**config.mk**
```make
export PLATFORM = asap7
export DESIGN_NAME = ex_stage_skid_reg_flat
export DESIGN_NICKNAME = d
export VERILOG_FILES = /design/src/rtl/pipe_pkg.sv /design/src/rtl/ex_stage_skid_reg_if.sv /design/src/rtl/stage_slot.sv /design/src/rtl/ex_stage_skid_reg.sv /design/src/flat_wrapper.sv
export SDC_FILE = /design/constraint.sdc
export NUM_CORES = 1
export LEC_CHECK = 0
export ABC_AREA = 1
export BUFFER_PORTS_ARGS = -buffer_cell BUFx2_ASAP7_75t_R
export CORE_MARGIN = 2.5
export CORE_UTILIZATION = 55
export CORNER = WC
export DETAILED_ROUTE_END_ITERATION = 6
export PLACE_DENSITY_LB_ADDON = 0.05
export SYNTH_ARGS = -nofsm -noshare
export SYNTH_HDL_FRONTEND = slang
export SYNTH_SLANG_ARGS = --single-unit
```
**constraint.sdc**
```tcl
# times in ps, capacitances in fF
create_clock -name clk -period 783 [get_ports clk]
set_input_delay 78.3 -clock clk [delete_from_list [all_inputs] [get_ports clk]]
set_output_delay 78.3 -clock clk [all_outputs]
set_load 1 [all_outputs]
```
**src/rtl/pipe_pkg.sv**
```systemverilog
// Shared execute-pipeline types: exception bundle carried alongside each beat
// and the packed-lane offset helper used wherever lanes are sliced.
package pipe_pkg;

    localparam int ECODE_W = 7;
    localparam int BADV_W  = 32;

    typedef struct packed {
        logic               flag;
        logic [ECODE_W-1:0] ecode;
        logic [BADV_W-1:0]  badv;
    } excp_t;

    function automatic int unsigned lane_lsb(input int unsigned lane, input int unsigned lane_w);
        return lane * lane_w;
    endfunction

endpackage

```
**src/rtl/ex_stage_skid_reg_if.sv**
```systemverilog
// Valid/ready beat bus between two execute stages; the register sits on the
// slave side, the producing/consuming stages on the master side.
interface ex_stage_skid_reg_if #(
    parameter int LANES     = 2,
    parameter int PAYLOAD_W = 160
);
    import pipe_pkg::*;

    logic                       in_valid;
    logic                       in_ready;
    logic [LANES-1:0]           in_lane_valid;
    logic [LANES*PAYLOAD_W-1:0] in_payload;
    logic                       in_excp;
    logic [ECODE_W-1:0]         in_ecode;
    logic [BADV_W-1:0]          in_badv;

    logic                       out_valid;
    logic                       out_ready;
    logic [LANES-1:0]           out_lane_valid;
    logic [LANES*PAYLOAD_W-1:0] out_payload;
    logic                       out_excp;
    logic [ECODE_W-1:0]         out_ecode;
    logic [BADV_W-1:0]          out_badv;

    modport master (
        output in_valid, in_lane_valid, in_payload, in_excp, in_ecode, in_badv, out_ready,
        input  in_ready, out_valid, out_lane_valid, out_payload, out_excp, out_ecode, out_badv
    );

    modport slave (
        input  in_valid, in_lane_valid, in_payload, in_excp, in_ecode, in_badv, out_ready,
        output in_ready, out_valid, out_lane_valid, out_payload, out_excp, out_ecode, out_badv
    );

endinterface

```
**src/rtl/stage_slot.sv**
```systemverilog
// One beat of storage: lane valids, packed payload and exception bundle.
// clear wins over load and returns every field to its bubble value.
module stage_slot
    import pipe_pkg::*;
#(
    parameter int                   LANES          = 2,
    parameter int                   PAYLOAD_W      = 160,
    parameter logic [PAYLOAD_W-1:0] BUBBLE_PAYLOAD = '0
) (
    input  logic                       clk,
    input  logic                       aresetn,
    input  logic                       load,
    input  logic                       clear,
    input  logic [LANES-1:0]           d_lane_valid,
    input  logic [LANES*PAYLOAD_W-1:0] d_payload,
    input  excp_t                      d_excp,
    output logic                       vld_p1,
    output logic [LANES-1:0]           lane_valid_p1,
    output logic [LANES*PAYLOAD_W-1:0] payload_p1,
    output excp_t                      excp_p1
);

    localparam logic [LANES*PAYLOAD_W-1:0] BUBBLE_BEAT = {LANES{BUBBLE_PAYLOAD}};

    always_ff @(posedge clk or negedge aresetn) begin
        if (!aresetn) begin
            vld_p1        <= 1'b0;
            lane_valid_p1 <= '0;
            payload_p1    <= BUBBLE_BEAT;
            excp_p1       <= '0;
        end else if (clear) begin
            vld_p1        <= 1'b0;
            lane_valid_p1 <= '0;
            payload_p1    <= BUBBLE_BEAT;
            excp_p1       <= '0;
        end else if (load) begin
            vld_p1        <= 1'b1;
            lane_valid_p1 <= d_lane_valid;
            payload_p1    <= d_payload;
            excp_p1       <= d_excp;
        end
    end

endmodule

```
**src/rtl/ex_stage_skid_reg.sv**
```systemverilog
// Two-entry skid register between execute stages: head slot drives the
// outputs, skid slot absorbs the beat in flight when downstream stalls.
module ex_stage_skid_reg
    import pipe_pkg::*;
#(
    parameter int                   LANES          = 2,
    parameter int                   PAYLOAD_W      = 160,
    parameter logic [PAYLOAD_W-1:0] BUBBLE_PAYLOAD = '0
) (
    input  logic                clk,
    input  logic                aresetn,
    input  logic                flush,
    ex_stage_skid_reg_if.slave  bus,
    output logic                excp_pending,
    output logic [1:0]          count
);

    logic                       enq, deq, keep;
    logic                       h_load, h_clear, h_sel_s, s_load, s_clear;
    logic [1:0]                 count_d;
    logic                       in_ready_q;
    excp_t                      in_excp_s, h_d_excp;
    logic [LANES-1:0]           h_d_lane_valid;
    logic [LANES*PAYLOAD_W-1:0] h_d_payload;

    logic                       h_vld_p1, s_vld_p1;
    logic [LANES-1:0]           h_lane_valid_p1, s_lane_valid_p1;
    logic [LANES*PAYLOAD_W-1:0] h_payload_p1, s_payload_p1;
    excp_t                      h_excp_p1, s_excp_p1;

    assign enq       = bus.in_valid & in_ready_q & ~flush;
    assign deq       = h_vld_p1 & bus.out_ready & ~flush;
    // Once an exception is latched, accepted beats are swallowed, not stored.
    assign keep      = enq & ~excp_pending;
    assign in_excp_s = '{flag: bus.in_excp, ecode: bus.in_ecode, badv: bus.in_badv};

    always_comb begin
        h_load  = 1'b0;
        h_clear = 1'b0;
        h_sel_s = 1'b0;
        s_load  = 1'b0;
        s_clear = 1'b0;
        count_d = count;
        if (flush) begin
            h_clear = 1'b1;
            s_clear = 1'b1;
            count_d = 2'd0;
        end else begin
            unique case (count)
                2'd0: if (keep) begin
                    h_load  = 1'b1;
                    count_d = 2'd1;
                end
                2'd1: if (keep && deq) begin
                    h_load  = 1'b1;
                end else if (keep) begin
                    s_load  = 1'b1;
                    count_d = 2'd2;
                end else if (deq) begin
                    h_clear = 1'b1;
                    count_d = 2'd0;
                end
                2'd2: if (deq) begin
                    h_load  = 1'b1;
                    h_sel_s = 1'b1;
                    s_clear = 1'b1;
                    count_d = 2'd1;
                end
                default: begin
                    h_clear = 1'b1;
                    s_clear = 1'b1;
                    count_d = 2'd0;
                end
            endcase
        end
    end

    assign h_d_lane_valid = h_sel_s ? s_lane_valid_p1 : bus.in_lane_valid;
    assign h_d_payload    = h_sel_s ? s_payload_p1    : bus.in_payload;
    assign h_d_excp       = h_sel_s ? s_excp_p1       : in_excp_s;

    always_ff @(posedge clk or negedge aresetn) begin
        if (!aresetn) begin
            count        <= 2'd0;
            in_ready_q   <= 1'b1;
            excp_pending <= 1'b0;
        end else begin
            count      <= count_d;
            in_ready_q <= (count_d != 2'd2);
            if (flush)
                excp_pending <= 1'b0;
            else if (enq && bus.in_excp)
                excp_pending <= 1'b1;
        end
    end

    // ---- p1: head and skid storage ----
    stage_slot #(.LANES(LANES), .PAYLOAD_W(PAYLOAD_W), .BUBBLE_PAYLOAD(BUBBLE_PAYLOAD)) u_head (
        .clk          (clk),
        .aresetn      (aresetn),
        .load         (h_load),
        .clear        (h_clear),
        .d_lane_valid (h_d_lane_valid),
        .d_payload    (h_d_payload),
        .d_excp       (h_d_excp),
        .vld_p1       (h_vld_p1),
        .lane_valid_p1(h_lane_valid_p1),
        .payload_p1   (h_payload_p1),
        .excp_p1      (h_excp_p1)
    );

    stage_slot #(.LANES(LANES), .PAYLOAD_W(PAYLOAD_W), .BUBBLE_PAYLOAD(BUBBLE_PAYLOAD)) u_skid (
        .clk          (clk),
        .aresetn      (aresetn),
        .load         (s_load),
        .clear        (s_clear),
        .d_lane_valid (bus.in_lane_valid),
        .d_payload    (bus.in_payload),
        .d_excp       (in_excp_s),
        .vld_p1       (s_vld_p1),
        .lane_valid_p1(s_lane_valid_p1),
        .payload_p1   (s_payload_p1),
        .excp_p1      (s_excp_p1)
    );

    assign bus.in_ready       = in_ready_q;
    assign bus.out_valid      = h_vld_p1;
    assign bus.out_lane_valid = h_lane_valid_p1;
    assign bus.out_payload    = h_payload_p1;
    assign bus.out_excp       = h_excp_p1.flag;
    assign bus.out_ecode      = h_excp_p1.ecode;
    assign bus.out_badv       = h_excp_p1.badv;

endmodule

```
**src/flat_wrapper.sv**
```systemverilog
// flat-port wrapper written by rule: the top's interface ports become plain ports
module ex_stage_skid_reg_flat import pipe_pkg::*;
#(
    parameter int                   LANES          = 2,
    parameter int                   PAYLOAD_W      = 160,
    parameter logic [PAYLOAD_W-1:0] BUBBLE_PAYLOAD = '0
)
  (clk, aresetn, flush, excp_pending, count, bus_in_valid, bus_in_lane_valid, bus_in_payload, bus_in_excp, bus_in_ecode, bus_in_badv, bus_out_ready, bus_in_ready, bus_out_valid, bus_out_lane_valid, bus_out_payload, bus_out_excp, bus_out_ecode, bus_out_badv);
  ex_stage_skid_reg_if #(.LANES(LANES), .PAYLOAD_W(PAYLOAD_W)) bus_i ();
  input  logic clk;
  input  logic aresetn;
  input  logic flush;
  output logic excp_pending;
  output logic [1:0] count;
  input wire logic [$bits(bus_i.in_valid)-1:0] bus_in_valid;
  input wire logic [$bits(bus_i.in_lane_valid)-1:0] bus_in_lane_valid;
  input wire logic [$bits(bus_i.in_payload)-1:0] bus_in_payload;
  input wire logic [$bits(bus_i.in_excp)-1:0] bus_in_excp;
  input wire logic [$bits(bus_i.in_ecode)-1:0] bus_in_ecode;
  input wire logic [$bits(bus_i.in_badv)-1:0] bus_in_badv;
  input wire logic [$bits(bus_i.out_ready)-1:0] bus_out_ready;
  output wire logic [$bits(bus_i.in_ready)-1:0] bus_in_ready;
  output wire logic [$bits(bus_i.out_valid)-1:0] bus_out_valid;
  output wire logic [$bits(bus_i.out_lane_valid)-1:0] bus_out_lane_valid;
  output wire logic [$bits(bus_i.out_payload)-1:0] bus_out_payload;
  output wire logic [$bits(bus_i.out_excp)-1:0] bus_out_excp;
  output wire logic [$bits(bus_i.out_ecode)-1:0] bus_out_ecode;
  output wire logic [$bits(bus_i.out_badv)-1:0] bus_out_badv;
  assign bus_i.in_valid = bus_in_valid;
  assign bus_i.in_lane_valid = bus_in_lane_valid;
  assign bus_i.in_payload = bus_in_payload;
  assign bus_i.in_excp = bus_in_excp;
  assign bus_i.in_ecode = bus_in_ecode;
  assign bus_i.in_badv = bus_in_badv;
  assign bus_i.out_ready = bus_out_ready;
  assign bus_in_ready = bus_i.in_ready;
  assign bus_out_valid = bus_i.out_valid;
  assign bus_out_lane_valid = bus_i.out_lane_valid;
  assign bus_out_payload = bus_i.out_payload;
  assign bus_out_excp = bus_i.out_excp;
  assign bus_out_ecode = bus_i.out_ecode;
  assign bus_out_badv = bus_i.out_badv;
  ex_stage_skid_reg #(.LANES(LANES), .PAYLOAD_W(PAYLOAD_W), .BUBBLE_PAYLOAD(BUBBLE_PAYLOAD)) u_core (.clk(clk), .aresetn(aresetn), .flush(flush), .bus(bus_i), .excp_pending(excp_pending), .count(count));
endmodule
```
* Yosys cells after proc, flatten, opt, wreduce, memory -nomap -nowiden
Index checks and enable logic that the tools add are counted.
** Word-level totals
- Bits of input ports :: 367
- Output and inout port bits :: 367
- Logic and storage cells :: 74
- Register bits :: 729
** Cells by class
- Mux-type cells :: 42
- Bitwise logic cells :: 7
- Reductions and logical operators :: 8
- Eq/ne operators :: 3
** Operators with widths (number)
- $mux W320 :: 5
- $mux W40 :: 5
- $mux W2 :: 11
- $mux W1 :: 17
- $pmux W2 S3 :: 1
- $reduce_bool A2 Y1 :: 3
- $and A1 B1 Y1 :: 5
- $pmux W1 S2 :: 2
- $reduce_or A2 Y1 :: 2
- $pmux W1 S3 :: 1
- $eq A2 B1 Y1 const B :: 1
- $eq A2 B2 Y1 const B :: 1
- $logic_and A1 B1 Y1 :: 2
- $logic_not A2 Y1 :: 1
- $ne A2 B2 Y1 const B :: 1
- $not A1 Y1 :: 2

* Longest topological paths before layout
Gate-level depths: netlist of the first run.
- Depth in word-level cells :: 9
- Gate-level depth with buffers :: 11
- Mapped depth without buffers :: 8

* Cells and area by module
A second synthesis of the first run with hierarchy kept.
** Second synthesis, totals
- Cells, all modules :: 4759
- Area, all modules :: 635.557 µm²
** By module, submodules not included
- stage_slot :: instances 2, area each 276.947 µm², cells each 1936, seq. area each 137.606 µm²
- ex_stage_skid_reg :: instances 1, area each 81.663 µm², cells each 887, seq. area each 1.516 µm²

* Worst setup path before layout of the first run
OpenSTA, ideal clock, no wires.
- Path kind :: flip-flop to flip-flop
- From :: reg u_core.count[0]
- To :: reg u_core.u_head.payload_p1[240]
- Setup slack :: 314.3 ps
- Required time :: 744.5 ps
- Stages on the path, launching flop included :: 11
- Setup time :: 38.5 ps
- Data arrival time :: 430.3 ps
- Clock period less this slack :: 468.7 ps
- Path through :: DFFASRHQNx1 -> INVx3 -> NOR2x1 -> INVx2 -> BUFx2 -> BUFx2 -> BUFx2 -> OAI21x1 -> NAND2x1 -> OAI21x1 -> OAI21x1
** On the way
- Longest elaborated chain between the ends :: 6
** RTL lines
- from (decl) :: RTL line ex_stage_skid_reg.sv:15 : output logic [1:0] count
- from (signal assigned) :: RTL line ex_stage_skid_reg.sv:88 : count <= count_d;
- $eq A2 B2 Y1 :: RTL line ex_stage_skid_reg.sv:49 : unique case (count)
- $mux W1 :: RTL line ex_stage_skid_reg.sv:49
- $mux W1 :: RTL line ex_stage_skid_reg.sv:44 : if (flush) begin
- $mux W320 :: RTL line ex_stage_skid_reg.sv:79 : assign h_d_payload = h_sel_s ? s_payload_p1 : bus.in_payload;
- $mux W320 :: RTL line stage_slot.sv:36 : end else if (load) begin
- $mux W320 :: RTL line stage_slot.sv:31 : end else if (clear) begin
- to (signal assigned) :: RTL line stage_slot.sv:39 : payload_p1 <= d_payload;
- to (decl) :: RTL line stage_slot.sv:19 : output logic [LANES*PAYLOAD_W-1:0] payload_p1,
Several ways; a longest one is shown, not always the timed one. The select of a mux whose other input is x is not followed.
A chain may end at the register's enable or synchronous reset.

* Worst setup path after layout of the first run
- From :: reg u_core.u_head.vld_p1
- To :: reg u_core.u_head.payload_p1[286]
** On the way
- Longest elaborated chain between the ends :: 8
** RTL lines
- from (decl) :: RTL line stage_slot.sv:17 : output logic vld_p1,
- from (signal assigned) :: RTL line stage_slot.sv:27 : vld_p1 <= 1'b0;
- from (signal assigned) :: RTL line stage_slot.sv:32 : vld_p1 <= 1'b0;
- from (signal assigned) :: RTL line stage_slot.sv:37 : vld_p1 <= 1'b1;
- $and A1 B1 Y1 (*) (2 in series) :: RTL line ex_stage_skid_reg.sv:32 : assign deq = h_vld_p1 & bus.out_ready & ~flush;
- $mux W1 :: RTL line ex_stage_skid_reg.sv:59, ex_stage_skid_reg.sv:63
- $mux W1, on equally long branches :: RTL line ex_stage_skid_reg.sv:56, ex_stage_skid_reg.sv:49
- $mux W1, on equally long branches :: RTL line ex_stage_skid_reg.sv:54, ex_stage_skid_reg.sv:44
- $pmux W1 S2 or $mux W320 (tied branches) :: RTL line ex_stage_skid_reg.sv:49, ex_stage_skid_reg.sv:79
- $mux W1 or $mux W320 (tied branches) :: RTL line ex_stage_skid_reg.sv:44, stage_slot.sv:36
- $mux W320 or $reduce_bool A2 Y1 (tied branches)
Every way passes the cells marked *; elsewhere a longest branch is shown, timed or not. The select of a mux whose other input is x is not followed.

==> impl_metrics.csv, run 1 <==
group,metric,value,unit
run_status,status,"finished clean",
critical_path,r2r-start,"u_core.u_head.vld_p1",
clock_tree,h-tree-depth,2,
route,viasPerCell,7.20,
final_layout,layout-drive-gt1-share,26.5,%
yosys,synth_cell_type_count,23,
critical_path,path_max_fanout,54,
final_layout,final_common_cell,"BUFx2",
final_layout,area_growth,24.3,%
pwr,ir_drop,1.59,mV
run,drv_cap,0,
clock_tree,clkLatencyLatePin,151,ps
yosys,synth-warning-count,1,
critical_path,cp_data_arrival_time,774,ps
die,ios,734,
sta,period_share,86.0,%
yosys,syn-instance-count,4394,
final_layout,multiInputGateArea,294,um^2
sta,slew_headroom,3.48,%
critical_path,crit_start,"u_core.u_head.vld_p1",
route,post_drt_wl_per_cell,2.60,um
clock_tree,cts_tree,"built",
critical_path,critPathRequiredTime,884,ps
sta,skew,17.4,ps
critical_path,r2r_slack,109,ps
clock_tree,clk_pin_slew,24,ps
global_route,grt.total_usage,13.7,%
yosys,synth_seq_cells,729,
critical_path,end_kind,"flop",
sta,holdWs,8.02,ps
sta,setup_tns,0,ps
place,dp_hpwl,12200,um
yosys,synth_seq_area_share,43.8,%
sta,setup_viol_count_final,0,
yosys,synthesis.area,631,um^2
final_layout,diodes,0,
final_layout,fin_cells,6771,
route,firstDrtPassIters,4,
place,place_area,709,um^2
pwr,powerDensity,2240,mW/mm^2
yosys,avgSynthCellArea,0.144,um^2
sta,tightestPinTransition,309,ps
die,std_cell_rows,124,
place,numPortBuffers,733,
global_route,grt_pass1_wl,26500,um
route,drc_errors,0,
global_route,grt_overflow,0,
sta,period_needed,674,ps
route,drtIter0Drc,910,
sta,rsz0062_at_grt,"false",
pwr,power_leakage,7760,nW
critical_path,path_class,"flop to flop",
critical_path,ff2ff_path_depth,8,
die,dieArea,0.00151,mm^2
die,start_util,55.8,%
critical_path,slowest_stage,"BUFx5",
sta,maxSlewViolCount,0,
clock_tree,cts_sinks,729,
die,chipHeight,38.9,um
route,drt-total-wl,17600,um
final_layout,fin_util,69.3,%
final_layout,layout.nets,6793,
clock_tree,clockBufferDepth,3,
global_route,first_global_vias,43216,
final_layout,layout_common_cells,"1541 x BUFx2, 1448 x OAI21x1, 731 x INVx1",
die,core,0.00113,mm^2
clock_tree,cts_root_buffer,"BUFx8",
critical_path,endpoint,"u_core.u_head.payload_p1[286]",
sta,fmax,1.48,GHz
critical_path,crit_chain,"INVx2 > NAND3x2 > BUFx5 > BUFx5 > OAI21x1 > NAND2x1 > OAI21x1 > OAI21x1",
pwr,power,1.76,mW
final_layout,fin_area,784,um^2
critical_path,cpPeakStageDelay,118,ps
sta,hold_viol,0,
final_layout,nFillCells,6094,
place,gp_congestion,0.578,
final_layout,final-seq-area,276,um^2
route,detailroute.via_count,48722,
clock_tree,cts_buffers,44,
critical_path,cp_common_cell,"OAI21x1",
sta,fin_ws,109,ps
hold_path,hold_path.class,"input pin to flop",
place,dp_slack,135,ps
critical_path,r2r-end,"u_core.u_head.payload_p1[286]",
die,die_w,38.9,um
place,dp_cells,5916,
global_route,grt_max_degree,84,
critical_path,cp-start-kind,"flop",
route,postRouteAntennaNets,0,
-- state kept, by name, summed over array words and instances, names as in the netlist --
| name | count |
|---|---|
| u_core.u_head.payload_p1 | 320 |
| u_core.bus.in_ready | 1 |
| u_core.u_head.vld_p1 | 1 |
| u_core.excp_pending | 1 |
| u_core.count | 2 |
| u_core.u_skid.lane_valid_p1 | 2 |
| u_core.u_head.excp_p1 | 40 |
| u_core.u_skid.excp_p1 | 40 |
| u_core.u_skid.payload_p1 | 320 |
| u_core.u_head.lane_valid_p1 | 2 |
-- synth_stat cells --
library cell  number  share of area, %
BUFx3             56              0.78
OA21x2             1             0.016
AO21x1             3             0.042
AND4x1             1             0.016
DFFASRHQNx1      729                44
INVx1            733               5.1
OR2x2              1             0.014
BUFx12f            1             0.042
BUFx6f            19              0.44
INVx2              4             0.037
NAND2x1          729                10
AND3x1             1             0.014
NAND2x2            1             0.023
BUFx4f             1             0.018
NOR3x1             2             0.051
AND2x2             1             0.014
INVx3              1             0.012
OAI21x1         1448                27
TIEHIx1            1            0.0069
NOR2x1            10              0.14
NAND3x1          365               9.3
BUFx2            284               3.3
AOI21x1            2             0.037
-- kinds of logic (layout without fill, tap and decap cells) --
group / count (synthesis) / in the layout / synth area share [%]
buffers and inverters: 1099 / 2437 / 9.69
other: 1 / 729 / 0.00693
flip-flops: 729 / 729 / 43.8
AO/OA/AOI/OAI: 1454 / 1454 / 26.9
AND/OR/NAND/NOR: 1111 / 1111 / 19.7
-- cell type report --
cell class | count | area share (%)
timing repair buffer | 1619 | 15.5
multi-input combinational | 2565 | 37.5
clock inverter | 10 | 0.126
clock buffer | 70 | 2.22
tap | 311 | 1.16
sequential | 729 | 35.2
inverter | 738 | 4.15
tie | 729 | 4.07
-- routing by layer --
metal	vias up	share of wire, %	routed length (um)	track usage (%)
M3	3710	48	8410	27.0
M4	584	15	2670	6.23
M6	0	0.096	17	0
M1	17270	-	-	-
M2	27145	32	5680	30.5
M7	-	0	0	0
M5	13	4.8	845	3.84
-- worst min path at each step --
| stage | start | to | slack (ps) | cells after the start |
|---|---|---|---|---|
| finish | bus_in_payload[311] | u_core.u_head.payload_p1[311] | 8 | 6 |
| global route | bus_in_payload[234] | u_core.u_head.payload_p1[234] | 0.1 | 6 |
| CTS | bus_in_payload[234] | u_core.u_head.payload_p1[234] | 0.05 | 6 |
| detailed placement | u_core.u_head.payload_p1[302] | u_core.u_head.payload_p1[302] | 81 | 1 |
| global placement | u_core.u_head.payload_p1[110] | u_core.u_head.payload_p1[110] | 81 | 1 |
| floorplan | aresetn | u_core.bus.in_ready | 35 | 0 |
-- report_power, final --
group | total [mW] | internal (mW) | leakage, nW | switching [mW]
sequential | 0.644 | 0.599 | 1390 | 0.0432
combinational | 0.430 | 0.161 | 5980 | 0.263
clock | 0.684 | 0.368 | 386 | 0.316
-- worst max-delay path, delay by kind of cell, from the launching register on --
family | cells | cell delay (ps)
compound gates | 3 | 85
buf+inv | 3 | 252
flops | 1 | 117
simple gates | 2 | 94
-- what timing repair did --
action                                 in CTS  in global routing
setup buffers                               0                  0
endpoints found under the hold margin     780                 11
hold buffers                              764                 11
Power figures use the tool's default switching activity.
==> inputs of run 2 (changes only) <==
==> constraint.sdc (replaced) <==
# times in ps, capacitances in fF
create_clock -name clk -period 783 [get_ports clk]
set_input_delay 39.15 -clock clk [delete_from_list [all_inputs] [get_ports clk]]
set_output_delay 39.15 -clock clk [all_outputs]
set_load 1 [all_outputs]
==> run 2 against run 1 <==
Against the previous run: total power rose by 1.9%; largest cell class unchanged; sequential share of layout area fell by 3.0 points; clock skew fell by 3.6 ps; design area rose by 9.2%; fmax rose by 1.3%; worst setup slack improved by 8.4 ps; first-iteration DRC count fell by 1.2%; clock power fell by 1%; flip-flop and latch count did not move.
==> impl_metrics.csv, run 2 (synthesized netlist as in run 1, its figures left out) <==
group,metric,value,unit
critical_path,critPathRequiredTime,881,ps
critical_path,crit_chain,"INVx3 > NOR2x2 > BUFx5 > BUFx5 > NAND3x1 > NAND2x1 > OAI21x1 > OAI21x1",
die,chipHeight,38.9,um
global_route,grt_max_degree,80,
critical_path,cp_data_arrival_time,763,ps
die,start_util,55.8,%
die,die_w,38.9,um
die,ios,734,
run,drv_cap,0,
sta,rsz0062_at_grt,"false",
clock_tree,cts_tree,"built",
pwr,switching_share,35.1,%
sta,holdWs,8.53,ps
critical_path,path_class,"flop to flop",
final_layout,layout_common_cells,"2540 x BUFx2, 1448 x OAI21x1, 731 x INVx1",
sta,maxSlewViolCount,0,
route,post_drt_wl_per_cell,2.39,um
route,drtIter0Drc,899,
clock_tree,clk_pin_slew,23,ps
critical_path,cp-start-kind,"flop",
run_status,status,"finished clean",
critical_path,path_max_fanout,52,
critical_path,r2r-start,"u_core.count[0]",
route,detailroute.via_count,53206,
global_route,grt_overflow,0,
sta,hold_viol,0,
route,viasPerCell,6.86,
route,drt-total-wl,18600,um
global_route,grt.total_usage,13.7,%
hold_path,hold_path.class,"input pin to flop",
pwr,clkPwrFrac,37.7,%
pwr,power_frac_seq,36.0,%
sta,period_share,85.0,%
critical_path,r2r-end,"u_core.u_head.payload_p1[208]",
sta,period_needed,665,ps
hold_path,hold_path_depth,7,
final_layout,fin_cells,7761,
route,firstDrtPassIters,4,
critical_path,r2r_slack,118,ps
place,dp_hpwl,12000,um
pwr,power,1.79,mW
sta,slew_headroom,10.1,%
critical_path,cpLargestDelayFamily,"buffers and inverters",
sta,fmax,1.50,GHz
pwr,power_leakage,9280,nW
sta,setup_tns,0,ps
place,numPortBuffers,733,
pwr,ir_drop,1.69,mV
final_layout,layout.nets,7786,
clock_tree,clockBufferDepth,3,
pwr,switchingPower,0.629,mW
pwr,p_int,1.15,mW
clock_tree,cts_buffers,44,
final_layout,area_growth,35.7,%
critical_path,crit_buf_inv,3,
sta,skew,13.8,ps
critical_path,slowest_stage,"BUFx5",
final_layout,diodes,0,
global_route,first_global_vias,44831,
hold_path,min-delay-start,"bus_in_badv[12]",
critical_path,cp.depth,8,
route,drc_errors,0,
critical_path,cpPeakStageDelay,158,ps
place,dp_cells,5910,
critical_path,end_kind,"flop",
sta,setup_viol_count_final,0,
final_layout,fin_area,856,um^2
critical_path,crit_start,"u_core.count[0]",
clock_tree,h-tree-depth,2,
route,postRouteAntennaNets,0,
clock_tree,clkLatencyLatePin,147,ps
die,core,0.00113,mm^2
critical_path,ff2ff_path_depth,8,
final_layout,final_common_cell,"BUFx2",
place,place_area,709,um^2
final_layout,layout-drive-gt1-share,36.3,%
pwr,powerDensity,2090,mW/mm^2
die,std_cell_rows,124,
clock_tree,cts_root_buffer,"BUFx8",
pwr,power_frac_comb,26.2,%
final_layout,reg_top3,"u_core.u_head.payload_p1 (320), u_core.u_skid.payload_p1 (320)",
clock_tree,cts_sinks,729,
critical_path,endpoint,"u_core.u_head.payload_p1[208]",
global_route,grt_pass1_wl,26600,um
die,dieArea,0.00151,mm^2
place,gp_congestion,0.581,
sta,tightestPinTransition,288,ps
==> run 2: per-stage QoR <==
| step | worst slack [ps] | util, % |
|---|---|---|
| 2_1_floorplan | 314 | - |
| 3_3_place_gp | 156 | 62.6 |
| 3_5_place_dp | 150 | 62.6 |
| 4_1_cts | 137 | 72.0 |
| 5_1_grt | 108 | 75.7 |
| 6_report | 118 | 75.7 |
==> run 2: repair_timing <==
action / in CTS / in global routing
setup buffers: 0 / 0
hold buffers: 1199 / 575
hold endpoints to repair: 776 / 426
==> run 2: cell type report <==
| cell class | instances | area [um^2] |
|---|---|---|
| timing repair buffer | 2612 | 194 |
| fill | 5588 | 276 |
| tap | 311 | 9.07 |
| clock buffer | 70 | 17.5 |
| clock inverter | 7 | 0.569 |
| multi-input combinational | 2565 | 294 |
| sequential | 729 | 276 |
| tie | 729 | 31.9 |
| inverter | 738 | 32.5 |
==> run 2: power groups by stage <==
stage / Combinational (mW) / Clock [mW] / Sequential [mW]
after floorplan: 0.240 / 0 / 0.647
final: 0.470 / 0.676 / 0.646
after global routing: 0.494 / 0.703 / 0.648
after CTS: 0.431 / 0.678 / 0.644
after detailed placement: 0.374 / 0 / 0.656
after global placement: 0.371 / 0 / 0.656
==> run 2: worst min-delay path by stage <==
stage	to
3_5_place_dp	u_core.u_head.payload_p1[204]
6_report	u_core.u_head.excp_p1[12]
3_3_place_gp	u_core.u_head.payload_p1[204]
2_1_floorplan	u_core.bus.in_ready
4_1_cts	u_core.u_skid.excp_p1[21]
5_1_grt	u_core.u_head.excp_p1[12]
==> run 2: per-layer routing <==
layer  GRT usage, %  vias up  wire [um]
M7                0        -          8
M1                -    19253          -
M3             27.1     4084       9110
M4             6.24      621       2730
M2             29.8    29230       5700
M5             4.35       14        998
M6            0.105        4         21
==> run 2: worst register-to-register path, delay by kind of cell (launching register included) <==
family                 cells  stage delay, ps
AND/OR/NAND/NOR            3             121
buffers and inverters      3             342
AO/OA/AOI/OAI              2              48
flip-flops                 1             107
==> inputs of run 3 (changes only) <==
Settings changed: CORE_UTILIZATION 55 to 53.
Clock period 783 ps to 610 ps, I/O delays scaled along.
==> run 3 against run 2 <==
Against the previous run: the run now ends with slew limit unresolved; die area rose by 3.3%; final cell count rose by 1.2%; fmax rose by 11%; flip-flop and latch count did not move; critical path type unchanged; sequential share of layout area fell by 0.34 points; via count rose by 1.6%; register-to-register slack got worse by 100 ps; core utilization fell by 2.4 points.
==> impl_metrics.csv, run 3 (synthesized netlist as in run 1, its figures left out) <==
group,metric,value,unit
final_layout,layout_common_cells,"2591 x BUFx2, 1448 x OAI21x1, 731 x INVx1",
global_route,grt_overflow,0,
route,drt-total-wl,19000,um
sta,fmax,1.68,GHz
hold_path,min-delay-start,"bus_in_payload[101]",
pwr,power_leakage,9530,nW
sta,hold_viol,0,
clock_tree,clkLatencyLatePin,148,ps
place,dp_slack,45.2,ps
global_route,first_global_vias,45960,
critical_path,cp-start-kind,"flop",
final_layout,reg_top3,"u_core.u_head.payload_p1 (320), u_core.u_skid.payload_p1 (320)",
sta,period_share,97.9,%
critical_path,cpPeakStageDelay,126,ps
critical_path,slowest_stage,"BUFx5",
route,detailroute.via_count,54070,
run,drv_cap,0,
critical_path,end_kind,"flop",
sta,setup_viol_count_final,0,
die,dieArea,0.00156,mm^2
final_layout,diodes,0,
clock_tree,cts_root_buffer,"BUFx8",
place,gp_congestion,0.576,
global_route,grt_max_degree,76,
route,firstDrtPassIters,4,
die,die_w,39.5,um
route,post_drt_wl_per_cell,2.42,um
die,chipHeight,39.5,um
critical_path,r2r-end,"u_core.u_head.payload_p1[116]",
final_layout,multiInputGateArea,294,um^2
clock_tree,cts_tree,"built",
final_layout,layout-drive-gt1-share,37.0,%
critical_path,path_max_fanout,52,
sta,period_needed,597,ps
sta,tightestPinTransition,322,ps
critical_path,path_class,"flop to flop",
die,std_cell_rows,127,
critical_path,r2r_slack,13,ps
clock_tree,h-tree-depth,2,
clock_tree,cts_setup_buffers,0,
clock_tree,clk_pin_slew,29,ps
sta,setup_tns,0,ps
pwr,ir_drop,1.90,mV
sta,slew_headroom,-0.756,%
run_status,status,"finished, violations left",
route,drc_errors,0,
critical_path,cp.depth,7,
critical_path,cp_common_cell,"OAI21x1",
die,ios,734,
final_layout,final_common_cell,"BUFx2",
pwr,powerDensity,2680,mW/mm^2
sta,fin_ws,13.1,ps
final_layout,nFillCells,5960,
critical_path,endpoint,"u_core.u_head.payload_p1[116]",
sta,rsz0062_at_grt,"true",
critical_path,crit_buf_inv,2,
clock_tree,cts_sinks,729,
hold_path,hold_path.class,"input pin to flop",
route,viasPerCell,6.88,
clock_tree,clockBufferDepth,3,
clock_tree,cts_buffers,44,
global_route,grt.total_usage,13.6,%
critical_path,crit_chain,"NOR2x2 > BUFx2 > BUFx5 > NAND3x1 > NAND2x1 > OAI21x1 > OAI21x1",
run_status,violations,"slew limit",
final_layout,layout.nets,7873,
critical_path,critPathRequiredTime,712,ps
die,core,0.00118,mm^2
final_layout,area_growth,37.1,%
critical_path,cp_data_arrival_time,699,ps
route,postRouteAntennaNets,0,
place,dp_cells,5956,
route,drtIter0Drc,762,
final_layout,fin_cells,7854,
critical_path,ff2ff_path_depth,7,
die,start_util,53.4,%
critical_path,crit_start,"u_core.count[1]",
sta,skew,16.9,ps
sta,holdWs,8.73,ps
final_layout,final-seq-area,276,um^2
place,numPortBuffers,733,
critical_path,r2r-start,"u_core.count[1]",
place,dp_hpwl,12400,um
sta,maxSlewViolCount,11,
global_route,grt_pass1_wl,27300,um
critical_path,cpLargestDelayFamily,"buffers and inverters",
==> run 3: power by group <==
part / switching [mW] / internal, mW / total, mW
sequential: 0.0590 / 0.770 / 0.830
combinational: 0.355 / 0.247 / 0.610
clock: 0.400 / 0.480 / 0.881
total: 0.814 / 1.50 / 2.32
==> run 3: final cells by class <==
cell class / instances / area share [%]
Clock buffer: 71 / 2.07
Clock inverter: 5 / 0.0506
Inverter: 738 / 3.76
Multi-Input combinational cell: 2565 / 34.0
Sequential cell: 729 / 31.9
Tap cell: 318 / 1.07
Tie cell: 729 / 3.69
Timing Repair Buffer: 2699 / 23.4
==> run 3: worst min-delay path by stage <==
stage | endpoint | slack, ps | depth (start not counted)
2_1_floorplan | u_core.bus.in_ready | -12 | 0
3_3_place_gp | u_core.u_head.payload_p1[205] | 54 | 1
3_5_place_dp | u_core.u_head.payload_p1[203] | 52 | 1
4_1_cts | u_core.u_skid.payload_p1[313] | -83 | 3
5_1_grt | u_core.u_head.payload_p1[108] | 0.6 | 8
6_report | u_core.u_head.payload_p1[101] | 9 | 8
==> run 3: tightest hold or removal path: cells and delay by family <==
kind | cells | cell delay [ps]
buffers and inverters | 4 | 106
AO/OA/AOI/OAI | 3 | 32
AND/OR/NAND/NOR | 1 | 13
==> run 3: metrics by stage <==
stage	utilization (%)	instance area (um^2)	power, mW
after floorplan	-	663	1.14
after global placement	60.4	714	1.32
after detailed placement	60.4	714	1.33
after CTS	69.4	820	2.27
after global routing	73.2	865	2.39
final	73.2	865	2.32
==> run 3: metal layers <==
metal	wire length, um	up-vias	GRT usage, %
M3	9340	4246	27.2
M5	921	6	3.75
M7	0	-	0
M1	-	19426	-
M2	6010	29790	30.3
M4	2760	600	5.75
M6	1	2	0
==> run 3: repair_timing <==
| item | CTS | global route |
|---|---|---|
| endpoints found under the hold margin | 821 | 427 |
| endpoints found under the setup margin | 0 | 94 |
| hold buffers | 1207 | 614 |
